--- src/rtl/rx_sync_track.sv ---
`timescale 1ns/1ps
// rx_sync_track: recovers a local hz tick and second count from a periodic, jittery sync pulse.
// Define SYNC_ERR_CNT_EN to add the saturating sync-error counter and its err_cnt port.
module rx_sync_track #(
  parameter int unsigned HZ_CNT   = 99,
  parameter int unsigned SYN_DIV  = 3,
  parameter int unsigned TOL      = 4,
  parameter int unsigned LOCK_N   = 3,
  parameter int unsigned MISS_MAX = 2
) (
  input  logic        clk_10M,
  input  logic        rst,
  input  logic        syn_in,
  output logic        hz,
  output logic [7:0]  time_second,
  output logic        locked,
  output logic        sync_err,
  output logic [15:0] period,
  output logic [1:0]  state
`ifdef SYNC_ERR_CNT_EN
  ,
  output logic [7:0]  err_cnt
`endif
);

  localparam int unsigned NOM = SYN_DIV * (HZ_CNT + 1);
  localparam int unsigned LW  = $clog2(NOM);
  localparam int unsigned HW  = $clog2(HZ_CNT + 1);
  localparam int unsigned GW  = $clog2(LOCK_N + 1);
  localparam int unsigned MW  = $clog2(MISS_MAX + 1);
  localparam logic [15:0] PCNT_LO = 16'(NOM - TOL);
  localparam logic [15:0] PCNT_HI = 16'(NOM + TOL);
  localparam logic [15:0] PCNT_TO = 16'(NOM + TOL + 1);

  typedef enum logic [1:0] {SEARCH = 2'd0, ACQ = 2'd1, LOCK = 2'd2, HOLD = 2'd3} st_t;

  st_t           st_q, st_d;
  logic [GW-1:0] good_q, good_d;
  logic [MW-1:0] miss_q, miss_d;
  logic          sync1, sync2, sync3;
  logic [15:0]   pcnt;
  logic [LW-1:0] lph;
  logic [HW-1:0] hcnt;
  logic          evt, acq_win, lock_win, lph_wrap, hcnt_wrap;
  logic          realign, early, err_d, hz_d, locked_d;

  assign evt       = sync2 & ~sync3;
  assign acq_win   = (pcnt >= PCNT_LO) && (pcnt <= PCNT_HI);
  assign lock_win  = (lph <= LW'(TOL)) || (lph >= LW'(NOM - TOL));
  assign lph_wrap  = (lph == LW'(NOM - 1));
  assign hcnt_wrap = (hcnt == HW'(HZ_CNT));
  assign state     = st_q;

  // Next-state and per-cycle decisions; an edge always takes priority over a timeout.
  always_comb begin
    st_d    = st_q;
    good_d  = good_q;
    miss_d  = miss_q;
    realign = 1'b0;
    early   = 1'b0;
    err_d   = 1'b0;
    case (st_q)
      SEARCH: begin
        if (evt) begin
          st_d   = ACQ;
          good_d = '0;
        end
      end
      ACQ: begin
        if (evt) begin
          if (acq_win) begin
            good_d = good_q + GW'(1);
            if (good_d == GW'(LOCK_N)) begin
              st_d    = LOCK;
              realign = 1'b1;
              miss_d  = '0;
            end
          end else begin
            good_d = '0;
          end
        end else if (pcnt > PCNT_HI) begin
          st_d = SEARCH;
        end
      end
      LOCK, HOLD: begin
        if (evt) begin
          if (lock_win) begin
            st_d    = LOCK;
            realign = 1'b1;
            miss_d  = '0;
            early   = (lph >= LW'(NOM - TOL));
          end else begin
            st_d   = ACQ;
            good_d = '0;
            err_d  = 1'b1;
          end
        end else if (st_q == LOCK) begin
          if (pcnt == PCNT_TO) begin
            st_d   = HOLD;
            miss_d = MW'(1);
          end
        end else if (lph_wrap) begin
          if (miss_q == MW'(MISS_MAX)) st_d = SEARCH;
          else                         miss_d = miss_q + MW'(1);
        end
      end
      default: st_d = SEARCH;
    endcase
    locked_d = (st_d == LOCK) || (st_d == HOLD);
    hz_d     = locked_d && (hcnt_wrap || early);
  end

  always_ff @(posedge clk_10M) begin
    if (rst) begin
      st_q   <= SEARCH;
      good_q <= '0;
      miss_q <= '0;
    end else begin
      st_q   <= st_d;
      good_q <= good_d;
      miss_q <= miss_d;
    end
  end

  // Synchronizer, interval measurement, local phase and registered outputs.
  always_ff @(posedge clk_10M) begin
    if (rst) begin
      sync1       <= 1'b0;
      sync2       <= 1'b0;
      sync3       <= 1'b0;
      pcnt        <= '0;
      period      <= '0;
      lph         <= '0;
      hcnt        <= '0;
      hz          <= 1'b0;
      locked      <= 1'b0;
      sync_err    <= 1'b0;
      time_second <= '0;
    end else begin
      sync1 <= syn_in;
      sync2 <= sync1;
      sync3 <= sync2;
      if (evt) begin
        pcnt   <= 16'd1;
        period <= pcnt;
      end else if (pcnt != 16'hFFFF) begin
        pcnt <= pcnt + 16'd1;
      end
      if (realign) begin
        lph  <= LW'(1);
        hcnt <= HW'(1);
      end else begin
        lph  <= lph_wrap  ? '0 : lph + LW'(1);
        hcnt <= hcnt_wrap ? '0 : hcnt + HW'(1);
      end
      hz       <= hz_d;
      locked   <= locked_d;
      sync_err <= err_d;
      if (st_d == SEARCH) time_second <= '0;
      else if (hz_d)      time_second <= time_second + 8'd1;
    end
  end

`ifdef SYNC_ERR_CNT_EN
  always_ff @(posedge clk_10M) begin
    if (rst)                           err_cnt <= '0;
    else if (err_d && err_cnt != 8'hFF) err_cnt <= err_cnt + 8'd1;
  end
`endif

endmodule

--- config.mk ---
export PLATFORM = ihp-sg13g2
export DESIGN_NAME = rx_sync_track
export DESIGN_NICKNAME = d
export VERILOG_FILES = /design/src/rtl/rx_sync_track.sv
export SDC_FILE = /design/constraint.sdc
export NUM_CORES = 1
export LEC_CHECK = 0
export BUFFER_PORTS_ARGS = -buffer_cell sg13g2_buf_2
export CAP_MARGIN = 20
export CORE_ASPECT_RATIO = 1.2
export CORE_MARGIN = 24
export CORE_UTILIZATION = 45
export DETAILED_ROUTE_END_ITERATION = 8
export PLACE_DENSITY_LB_ADDON = 0.15
export SETUP_SLACK_MARGIN = 0.05
export SLEW_MARGIN = 20
export SYNTH_ARGS = -nofsm -noshare
export SYNTH_HDL_FRONTEND = slang
export SYNTH_SLANG_ARGS = --single-unit
--- constraint.sdc ---
create_clock -name clk_10M -period 3.26 [get_ports clk_10M]
set_input_delay 0.163 -clock clk_10M [delete_from_list [all_inputs] [get_ports clk_10M]]
set_output_delay 0.163 -clock clk_10M [all_outputs]
set_load 0.03 [all_outputs]
==> run_results.csv, run 1 <==
group,metric,value,unit
floorplanning,initial_core_util,0.462,
pwr,p_switching,0.281,mW
final_layout,antenna_cells,0,
clocking,cts_root_buf,"buf_4",
place,gp_congestion,0.481,
routing,initialDrtViolationCount,125,
setup_path,critical_path.max_fanout,7,
setup_path,end_kind,"flop",
timing,final-setup-viol-count,0,
floorplanning,boundaryPins,32,
global_route,grt_max_degree,17,
logic_synthesis,yosysTopAreaCellShare,0.537,
routing,drtPass1Iterations,4,
logic_synthesis,ys_top_cells_by_area,"dfrbpq_1 54%, nor2_1 6.3%, nand2_1 5.9%",
timing,timing.final.ws_setup,1650,ps
setup_path,crit_path_start_kind,"flop",
timing,clock_skew,5.80,ps
setup_path,required,3470,ps
floorplanning,dieWidth,154,um
clocking,cts_resized,0,
clocking,cts.path.max_buffers,2,
hold_path,hp-class,"in2reg",
floorplanning,tap_cells,0,
timing,slew_headroom,0.885,
routing,wl,9810,um
global_route,antenna_found_initial,0,
routing,viasPerCell,5.28,
final_layout,fin_nets,487,
setup_path,crit_slowest_cell,"dfrbpq_1",
timing,whs,21.9,ps
routing,ant_nets,0,
job,maxCapViolCount,0,
clocking,numCtsBuffers,17,
clocking,cts_tree,"done",
logic_synthesis,yosysWarningCount,1,
global_route,grt.total_usage,0.0521,
pwr,power_frac_seq,0.629,
pwr,p_leak,384,nW
outcome,violations,"fanout limit",
logic_synthesis,synth_seq_cells,67,
clocking,cts_hold_buffers,1,
global_route,grt_pass1_wl,16100,um
clocking,clock-sinks,67,
routing,avgRoutedWirePerCell,19.8,um
clocking,clk_latency,330,ps
pwr,ir_worst_vdd,3.21,mV
outcome,outcome,"finished with violations",
logic_synthesis,synthFlopType,"dfrbpq_1",
logic_synthesis,synth-seq-area-share,0.537,
place,dp_hpwl,7460,um
setup_path,worstSetupPathType,"reg2reg",
clocking,clk_pin_slew,40,ps
timing,rsz0062_at_grt,"false",
timing,timing.final.crit_share,0.494,
timing,finalHoldViolCount,0,
floorplanning,dieArea,27100,um2
timing,worstMarginPinSlew,288,ps
logic_synthesis,syn-cell-area,6110,um2
floorplanning,chipHeight,176,um
floorplanning,core-area,13200,um2
final_layout,finish.utilization,0.554,
routing,drcViolationCount,0,
pwr,p_per_area,246,nW/um2
timing,drv_fanout,1,
logic_synthesis,syn_inst,367,
global_route,grt_pass1_vias,2637,
setup_path,cp_data_arrival_time,1820,ps
final_layout,syn2layout_area_growth,19.9,%
final_layout,drive_above_1_share,0.113,
logic_synthesis,avgSynthCellArea,16.7,um2
pwr,clockPowerShare,0.346,
timing,min_period,1610,ps
final_layout,nFillCells,794,
pwr,comb_power_share,0.025,
setup_path,cp_cell_sequence,"or3_2, o21ai_1, and3_2, a22oi_1, buf_1, nor4_2, xnor2_1, nor2_1",
global_route,grt_overflow,0,
place,place_area,6850,um2
pwr,internal-power,1.52,mW
routing,vias,2615,
setup_path,slowest_delay,240,ps
final_layout,finish.instance_area,7330,um2
clocking,cts_max_level,4,
place,port_buffers,31,
place,dp_slack,1660,ps
pwr,swShare,0.156,
floorplanning,rows,33,
timing,fmax,620,MHz
logic_synthesis,yosysTopAreaCell,"dfrbpq_1",
logic_synthesis,ys_types,34,
clocking,postCtsSetupBuffers,0,
timing,setup_tns,0,ps
timing,finalMaxSlewViolations,0,
[cells in the final DEF, fill, tap and decap left out, drive strengths merged]
cell,instances
o21ai,5
and4,3
a21oi,30
mux2,1
or3,2
tiehi,67
inv,29
xnor2,23
nor3,13
nor2b,11
xor2,8
nand4,12
dfrbpq,67
a22oi,3
buf,61
nand2,50
nand2b,6
a21o,5
nor2,53
a221oi,3
nand3b,3
dlygate4sd3,1
nor4,11
or2,7
and3,2
and2,6
nand3,13
[power groups by stage]
stage | Sequential (mW) | Combinational [mW] | Clock [mW]
floorplan | 1.14 | 0.0337 | 0
global placement | 1.14 | 0.0433 | 0
detailed placement | 1.14 | 0.0432 | 0
CTS | 1.13 | 0.0442 | 0.639
global route | 1.13 | 0.0513 | 0.677
finish | 1.13 | 0.0449 | 0.623
[kinds of logic after synthesis]
kind of cell | synth area share
AO/OA/AOI/OAI | 0.0748
XOR/XNOR | 0.0736
buffers and inverters | 0.0341
flip-flops | 0.537
multiplexers | 0.00297
other | 0.00119
AND/OR/NAND/NOR | 0.276
[registers in the layout, summed over array words and instances, names as in the netlist, 2 cells and up]
signal and cells:
miss_q 2, period 16, time_second 8, hcnt 7, good_q 2, pcnt 16
lph 9
[stage by stage]
stage / cells / total power, mW
5_1_grt: 495 / 1.86
2_1_floorplan: 433 / 1.18
6_report: 495 / 1.80
4_1_cts: 495 / 1.82
3_3_place_gp: 464 / 1.19
3_5_place_dp: 464 / 1.19
[routing by layer]
layer	track usage	wire length [um]	vias up
Metal1	-	-	1470
Metal3	0.0804	4210	12
Metal2	0.134	5510	1133
Metal4	0	89	0
Metal5	0	0	-
[worst paths after layout]
path,startpoint,to,slack (ps),depth (start not counted)
worst max-delay path,pcnt[3],time_second[7],1650,8
worst min-delay path,rst,period[8],20,2
worst max register to register,pcnt[3],time_second[7],1650,8
worst min register to register,sync1,sync2,260,1
[layout make-up]
cell class              instances  area [um2]  share of cell area
multi-input cells             270        2610               0.357
flip-flops and latches         67        3280               0.448
repair buffers                 45         392              0.0535
clock inverters                13        70.8             0.00966
tie cells                      67         486              0.0664
clock buffers                  17         392              0.0535
inverters                      16        88.9              0.0121
[synthesized netlist by cell type, types with 3 or more instances]
master    instances
buf_1            10
a221oi_1          3
nand3_1          13
a21oi_1          30
nor2_1           53
dfrbpq_1         67
xor2_1            8
and2_1            6
a22oi_1           3
nand2_1          50
a21o_1            5
inv_1            15
nor3_1           13
or2_1             7
o21ai_1           5
nand4_1          12
nor4_2            4
xnor2_1          23
nor2b_1          11
nand3b_1          3
nor4_1            7
and4_1            3
nand2b_1          5
[worst max-delay path: cells and delay by family, from the launching register on]
| kind | cells | cell delay [ps] |
|---|---|---|
| AND/OR/NAND/NOR | 4 | 620 |
| AO/OA/AOI/OAI | 2 | 330 |
| flip-flops | 1 | 240 |
| buffers and inverters | 1 | 170 |
| XOR/XNOR | 1 | 120 |
Note: power is estimated with default switching activity, not from simulation.
==> run 2: changes to the inputs <==
Settings changed: ABC_AREA from default to 1.
Clock period 3.26 ns to 1.4 ns, I/O delays scaled along.
==> run 2 against run 1 <==
  * The flow still finishes with violations (fanout limit)
  * Flip-flop and latch count unchanged
  * Critical path depth up 3
  * Fmax is 24% higher
  * Sequential share of layout area shrank 2.4 points
  * Worst hold slack better by 240 ps
  * Total power rose by 140%
  * Cell area grew 6.2%
  * Via count increased by 11%
  * Utilization rose by 3.5 points
  * Critical path type unchanged
  * Critical endpoint is now miss_q[0]
  * Largest power group unchanged
  * Highest routed layer unchanged
==> run_results.csv, run 2 <==
group,metric,value,unit
outcome,outcome,"finished with violations",
outcome,violations,"fanout limit",
routing,initialDrtViolationCount,126,
routing,ant_nets,0,
logic_synthesis,syn-cell-area,6100,um2
routing,vias,2914,
timing,finalHoldViolCount,0,
setup_path,reg2reg_from,"pcnt[0]",
timing,timing.final.crit_share,0.930,
final_layout,finish.utilization,0.588,
timing,timing.final.ws_setup,98.1,ps
timing,clock_skew,3.39,ps
setup_path,worst-path-buf-inv,1,
final_layout,nFillCells,740,
setup_path,end_kind,"flop",
final_layout,layout_common_cells,"67 x tiehi, 59 x dfrbpq_1, 58 x inv_1",
logic_synthesis,synth_compound_area_frac,0.101,
timing,finalMaxSlewViolations,0,
pwr,p_per_area,553,nW/um2
final_layout,syn2layout_area_growth,27.6,%
timing,final-setup-viol-count,0,
logic_synthesis,synth_comb_area_leader,"simple AND/OR/NAND/NOR gates",
logic_synthesis,avgSynthCellArea,14.9,um2
logic_synthesis,synth_xor_area_frac,0.0262,
setup_path,crit_family,"simple AND/OR/NAND/NOR gates",
clocking,clk_latency,340,ps
logic_synthesis,synthFlopType,"dfrbpq_1",
final_layout,antenna_cells,0,
logic_synthesis,ys_top_cells_by_area,"dfrbpq_1 54%, nor2_1 7.7%, nand2_1 7.4%",
timing,rsz0062_at_grt,"true",
final_layout,final_common_cell,"tiehi",
pwr,p_leak,374,nW
logic_synthesis,yosysTopAreaCellShare,0.538,
timing,drv_fanout,1,
timing,setup_tns,0,ps
setup_path,worstSetupPathType,"reg2reg",
routing,drcViolationCount,0,
clocking,clock-sinks,67,
logic_synthesis,syn_inst,410,
pwr,ir_worst_vdd,9.32,mV
place,port_buffers,31,
logic_synthesis,synth_simple_gate_area_share,0.275,
global_route,antenna_found_initial,0,
clocking,cts_tree,"done",
routing,metal4_length,191,um
setup_path,cp_data_arrival_time,1510,ps
routing,viasPerCell,5.08,
timing,slew_headroom,0.915,
floorplanning,dieArea,27100,um2
hold_path,hp-class,"reg2reg",
routing,avgRoutedWirePerCell,18.2,um
logic_synthesis,synth_seq_cells,67,
job,maxCapViolCount,0,
place,dp_slack,17.4,ps
timing,fmax,768,MHz
final_layout,top_regs,"pcnt (16), period (16), lph (9)",
clocking,clk_pin_slew,30,ps
setup_path,crit_slowest_cell,"dfrbpq_2",
floorplanning,boundaryPins,32,
routing,drtPass1Iterations,4,
routing,wl,10400,um
setup_path,cp_cell_sequence,"nor2_2, nand2_1, nor2_2, nand3_1, nand2_2, nand2_2, nand2_1, nand3_1, buf_4, nor2b_1, nor2_1",
floorplanning,core-area,13200,um2
floorplanning,tap_cells,0,
setup_path,critPathLaunch,"pcnt[0]",
clocking,cts_root_buf,"buf_4",
logic_synthesis,ys_types,24,
setup_path,reg2reg_slack,100,ps
floorplanning,rows,33,
setup_path,critical_path.max_fanout,4,
clocking,cts_max_level,4,
global_route,grt.total_usage,0.0541,
logic_synthesis,synthTopCellsByCount,"67 x dfrbpq_1, 65 x nor2_1, 62 x nand2_1, 45 x inv_1, 43 x a21oi_1",
logic_synthesis,yosysMostFrequentCell,"dfrbpq_1",
clocking,numCtsBuffers,17,
final_layout,drive_above_1_share,0.185,
setup_path,slowest_delay,200,ps
timing,worstMarginPinSlew,214,ps
floorplanning,initial_core_util,0.461,
routing,routed-wl-metal3,4010,um
setup_path,r2r_end,"miss_q[0]",
final_layout,fin_nets,566,
global_route,grt_pass1_vias,2806,
timing,min_period,1300,ps
floorplanning,dieWidth,154,um
final_layout,instances_no_fill,574,
setup_path,crit_path_start_kind,"flop",
global_route,grt_pass1_wl,16600,um
setup_path,crit_cells,11,
global_route,grt_max_degree,17,
logic_synthesis,yosysTopAreaCell,"dfrbpq_1",
place,gp_congestion,0.490,
place,dp_cells,523,
logic_synthesis,yosysWarningCount,1,
setup_path,ff2ff_path_depth,11,
floorplanning,chipHeight,176,um
setup_path,required,1610,ps
place,dp_hpwl,7810,um
global_route,grt_overflow,0,
clocking,cts.path.max_buffers,2,
logic_synthesis,synth.area.mux_share,0,
setup_path,endpoint,"miss_q[0]",
logic_synthesis,synth-seq-area-share,0.538,
routing,top_layer,"Metal4",
routing,wl_metal2,6220,um
run 2: cell types whose count changed after synthesis, moves of 7 or more:
| cell | change |
|---|---|
| inv_1 | +30 |
| nand4_1 | -7 |
| nor4_1 | -7 |
| xnor2_1 | -17 |
| nor3_1 | +11 |
| a21oi_1 | +13 |
| o21ai_1 | +20 |
| or2_1 | -7 |
| nor2_1 | +12 |
| nand2_1 | +12 |
run 2: layer usage:
metal   track usage  vias to the layer above
Metal5            0                        -
Metal4            0                        0
Metal3       0.0781                       35
Metal2        0.146                     1255
Metal1            -                     1624
run 2: area by class of cell:
| type | instances | area [um2] | area share |
|---|---|---|---|
| clock buffers | 17 | 392 | 0.0503 |
| inverters | 49 | 278 | 0.0357 |
| repair buffers | 77 | 704 | 0.0904 |
| clock inverters | 13 | 70.8 | 0.00909 |
| tie cells | 67 | 486 | 0.0625 |
| multi-input cells | 284 | 2560 | 0.328 |
| flip-flops and latches | 67 | 3300 | 0.424 |
run 2: report_power, final:
group	internal [mW]	switching, mW
Sequential	2.65	0.0190
Clock	0.889	0.562
Combinational	0.0612	0.126
run 2: worst min-delay path by stage:
stage / start / cells after the start / endpoint / slack (ps)
floorplan: syn_in / 1 / sync1 / 160
global placement: syn_in / 2 / sync1 / 230
detailed placement: syn_in / 2 / sync1 / 230
CTS: syn_in / 3 / sync1 / 250
global route: syn_in / 3 / sync1 / 240
finish: sync1 / 1 / sync2 / 260
run 2: kinds of logic after synthesis:
| family | Yosys count |
|---|---|
| other cells | 1 |
| xor+xnor | 11 |
| simple gates | 205 |
| compound gates | 68 |
| flops | 67 |
| buf+inv | 58 |
run 2: metrics by stage:
stage	area, um2	power, mW	hold WS (ps)
finish	7780	4.30	261
global route	7780	4.45	240
CTS	7480	4.32	251
detailed placement	6970	2.86	233
global placement	6970	2.86	232
floorplan	6580	2.80	160
run 2: what timing repair did:
item	4_1_cts	5_1_grt
cloned	0	0
setup buffers	0	19
hold buffers	2	0
pin swaps	0	12
gates resized for setup	4	36
endpoints found under the hold margin	4	0
endpoints found under the setup margin	12	40
==> run 3: changes to the inputs <==
Settings changed: CORE_UTILIZATION 45 to 53.
==> run 3 against run 2 <==
  * The run still ends with fanout limit unresolved
  * Sequential power is essentially flat
  * First-iteration DRC count grew 32%
  * Utilization grew 11 points
  * Cell area shrank 0.56%
  * Sequential share of layout area grew 0.29 points
  * Total power shrank 0.51%
  * Worst setup slack lost 3.0 ps
  * Register-to-register slack is essentially flat
  * Cell count shrank 1.7%
  * Worst hold slack lost 1.5 ps
  * Routed wire length grew 1.2%
==> run_results.csv, run 3 (same netlist as run 2, synthesis figures left out) <==
group,metric,value,unit
floorplanning,tap_cells,0,
clocking,cts_max_level,4,
final_layout,top_regs,"pcnt (16), period (16), lph (9)",
floorplanning,rows,30,
setup_path,crit_path_start_kind,"flop",
place,gp_congestion,0.502,
setup_path,crit_family,"simple AND/OR/NAND/NOR gates",
floorplanning,boundaryPins,32,
routing,ant_nets,0,
final_layout,fin_nets,556,
global_route,grt_pass1_vias,2851,
floorplanning,chipHeight,166,um
clocking,cts_root_buf,"buf_4",
timing,fmax,766,MHz
pwr,power_frac_seq,0.623,
final_layout,syn2layout_area_growth,26.9,%
place,dp_cells,519,
pwr,design_power_total,4.28,mW
setup_path,cp_cell_sequence,"nor2_2, nand2_2, nor2_2, nand3_1, nand2_2, nand4_1, nand2_2, buf_4, nand3_1, a21oi_2",
timing,min_period,1300,ps
floorplanning,core-area,11100,um2
global_route,grt_overflow,0,
clocking,cts_tree,"done",
setup_path,cp_data_arrival_time,1510,ps
pwr,internal-power,3.59,mW
setup_path,crit_slowest_cell,"dfrbpq_1",
clocking,clock-sinks,67,
global_route,grt.total_usage,0.0625,
clocking,clk_pin_slew,30,ps
floorplanning,dieWidth,146,um
routing,wl_metal2,6150,um
place,dp_slack,48.1,ps
outcome,violations,"fanout limit",
setup_path,end_kind,"flop",
job,maxCapViolCount,0,
routing,routed-wl-metal3,3990,um
place,port_buffers,31,
final_layout,antenna_cells,0,
clocking,numCtsBuffers,17,
setup_path,worstSetupPathType,"reg2reg",
timing,drv_fanout,1,
routing,wl,10500,um
final_layout,finish.utilization,0.697,
final_layout,layout_common_cells,"67 x tiehi, 57 x dfrbpq_1, 56 x inv_1",
setup_path,slowest_delay,210,ps
timing,finalHoldViolCount,0,
timing,finalMaxSlewViolations,0,
timing,final-setup-viol-count,0,
timing,slew_headroom,0.924,
pwr,swShare,0.162,
routing,drtPass1Iterations,4,
place,dp_hpwl,7840,um
setup_path,worst-path-buf-inv,1,
global_route,grt_max_degree,17,
global_route,antenna_found_initial,0,
timing,setup_tns,0,ps
routing,vias,2921,
setup_path,cpMostUsedCell,"nand2_2",
global_route,grt_pass1_wl,16900,um
hold_path,hp-class,"reg2reg",
pwr,p_leak,245,nW
routing,avgRoutedWirePerCell,18.7,um
final_layout,final_common_cell,"tiehi",
timing,timing.final.crit_share,0.932,
setup_path,required,1600,ps
routing,metal4_length,407,um
pwr,clockPowerShare,0.335,
pwr,comb_power_share,0.042,
timing,timing.final.ws_setup,95.1,ps
final_layout,instances_no_fill,564,
floorplanning,initial_core_util,0.550,
routing,viasPerCell,5.18,
routing,drcViolationCount,0,
pwr,p_per_area,553,nW/um2
timing,worstMarginPinSlew,191,ps
pwr,ir_worst_vdd,5.31,mV
timing,clock_skew,7.13,ps
final_layout,drive_above_1_share,0.211,
floorplanning,dieArea,24200,um2
pwr,p_switching,0.693,mW
timing,rsz0062_at_grt,"true",
setup_path,critical_path.max_fanout,8,
clocking,clk_latency,330,ps
outcome,outcome,"finished with violations",
routing,initialDrtViolationCount,166,
clocking,cts.path.max_buffers,2,
==> run 3: cell count changes in the layout (fill, tap and decap cells not counted), moves of 2 or more <==
cell      previous run  this run
nor2_2              13        17
inv_2                3         5
dfrbpq_2             8        10
nor3_2               1         7
dfrbpq_1            59        57
nor2_1              56        52
inv_1               58        56
buf_1               33        26
buf_8               18        16
nor3_1              23        17
buf_4                5         3
==> run 3: worst register-to-register path, stage delays in order, from the launching register on <==
cell,delay (ps)
dfrbpq_1,210
nor2_2,80
nand2_2,90
nor2_2,100
nand3_1,110
nand2_2,60
nand4_1,120
nand2_2,60
buf_4,120
nand3_1,140
a21oi_2,100
==> run 3: power by group through the flow <==
stage | sequential [mW] | combinational, mW | clock, mW
after floorplan | 2.71 | 0.0958 | 0
after global placement | 2.69 | 0.163 | 0
after detailed placement | 2.69 | 0.165 | 0
after CTS | 2.66 | 0.169 | 1.48
after global routing | 2.67 | 0.201 | 1.57
final | 2.67 | 0.178 | 1.44
==> run 3: final timing paths <==
| path | from | end | slack, ps | cells past startpoint |
|---|---|---|---|---|
| worst max-delay path | pcnt[10] | time_second[3] | 100 | 10 |
| worst min-delay path | sync1 | sync2 | 260 | 1 |
| worst max register to register | pcnt[10] | time_second[3] | 100 | 10 |
| worst min register to register | sync1 | sync2 | 260 | 1 |
==> run 3: layout make-up <==
cell class              instances  area, um2
fillers                       557       3360
tie cells                      67        486
flip-flops and latches         67       3300
multi-input cells             284       2620
repair buffers                 67        586
inverters                      49        281
clock inverters                13       70.8
clock buffers                  17        392
==> run 3: layer usage <==
metal,vias to the layer above,GRT usage,part of all wire
Metal5,-,0,0
Metal4,0,0,0.039
Metal3,72,0.0850,0.38
Metal2,1241,0.178,0.58
Metal1,1608,-,-
==> run 3: stage by stage <==
stage	hold slack (ps)	cell area, um2
floorplan	160	6580
global placement	224	6940
detailed placement	225	6940
CTS	241	7450
global route	220	7740
finish	259	7740
==> run 3: what timing repair did <==
item	4_1_cts	5_1_grt
resized for setup	1	53
hold buffers	2	0
hold endpoints to repair	2	0
pin swaps	0	13
setup buffers	2	11
endpoints found under the setup margin	2	40
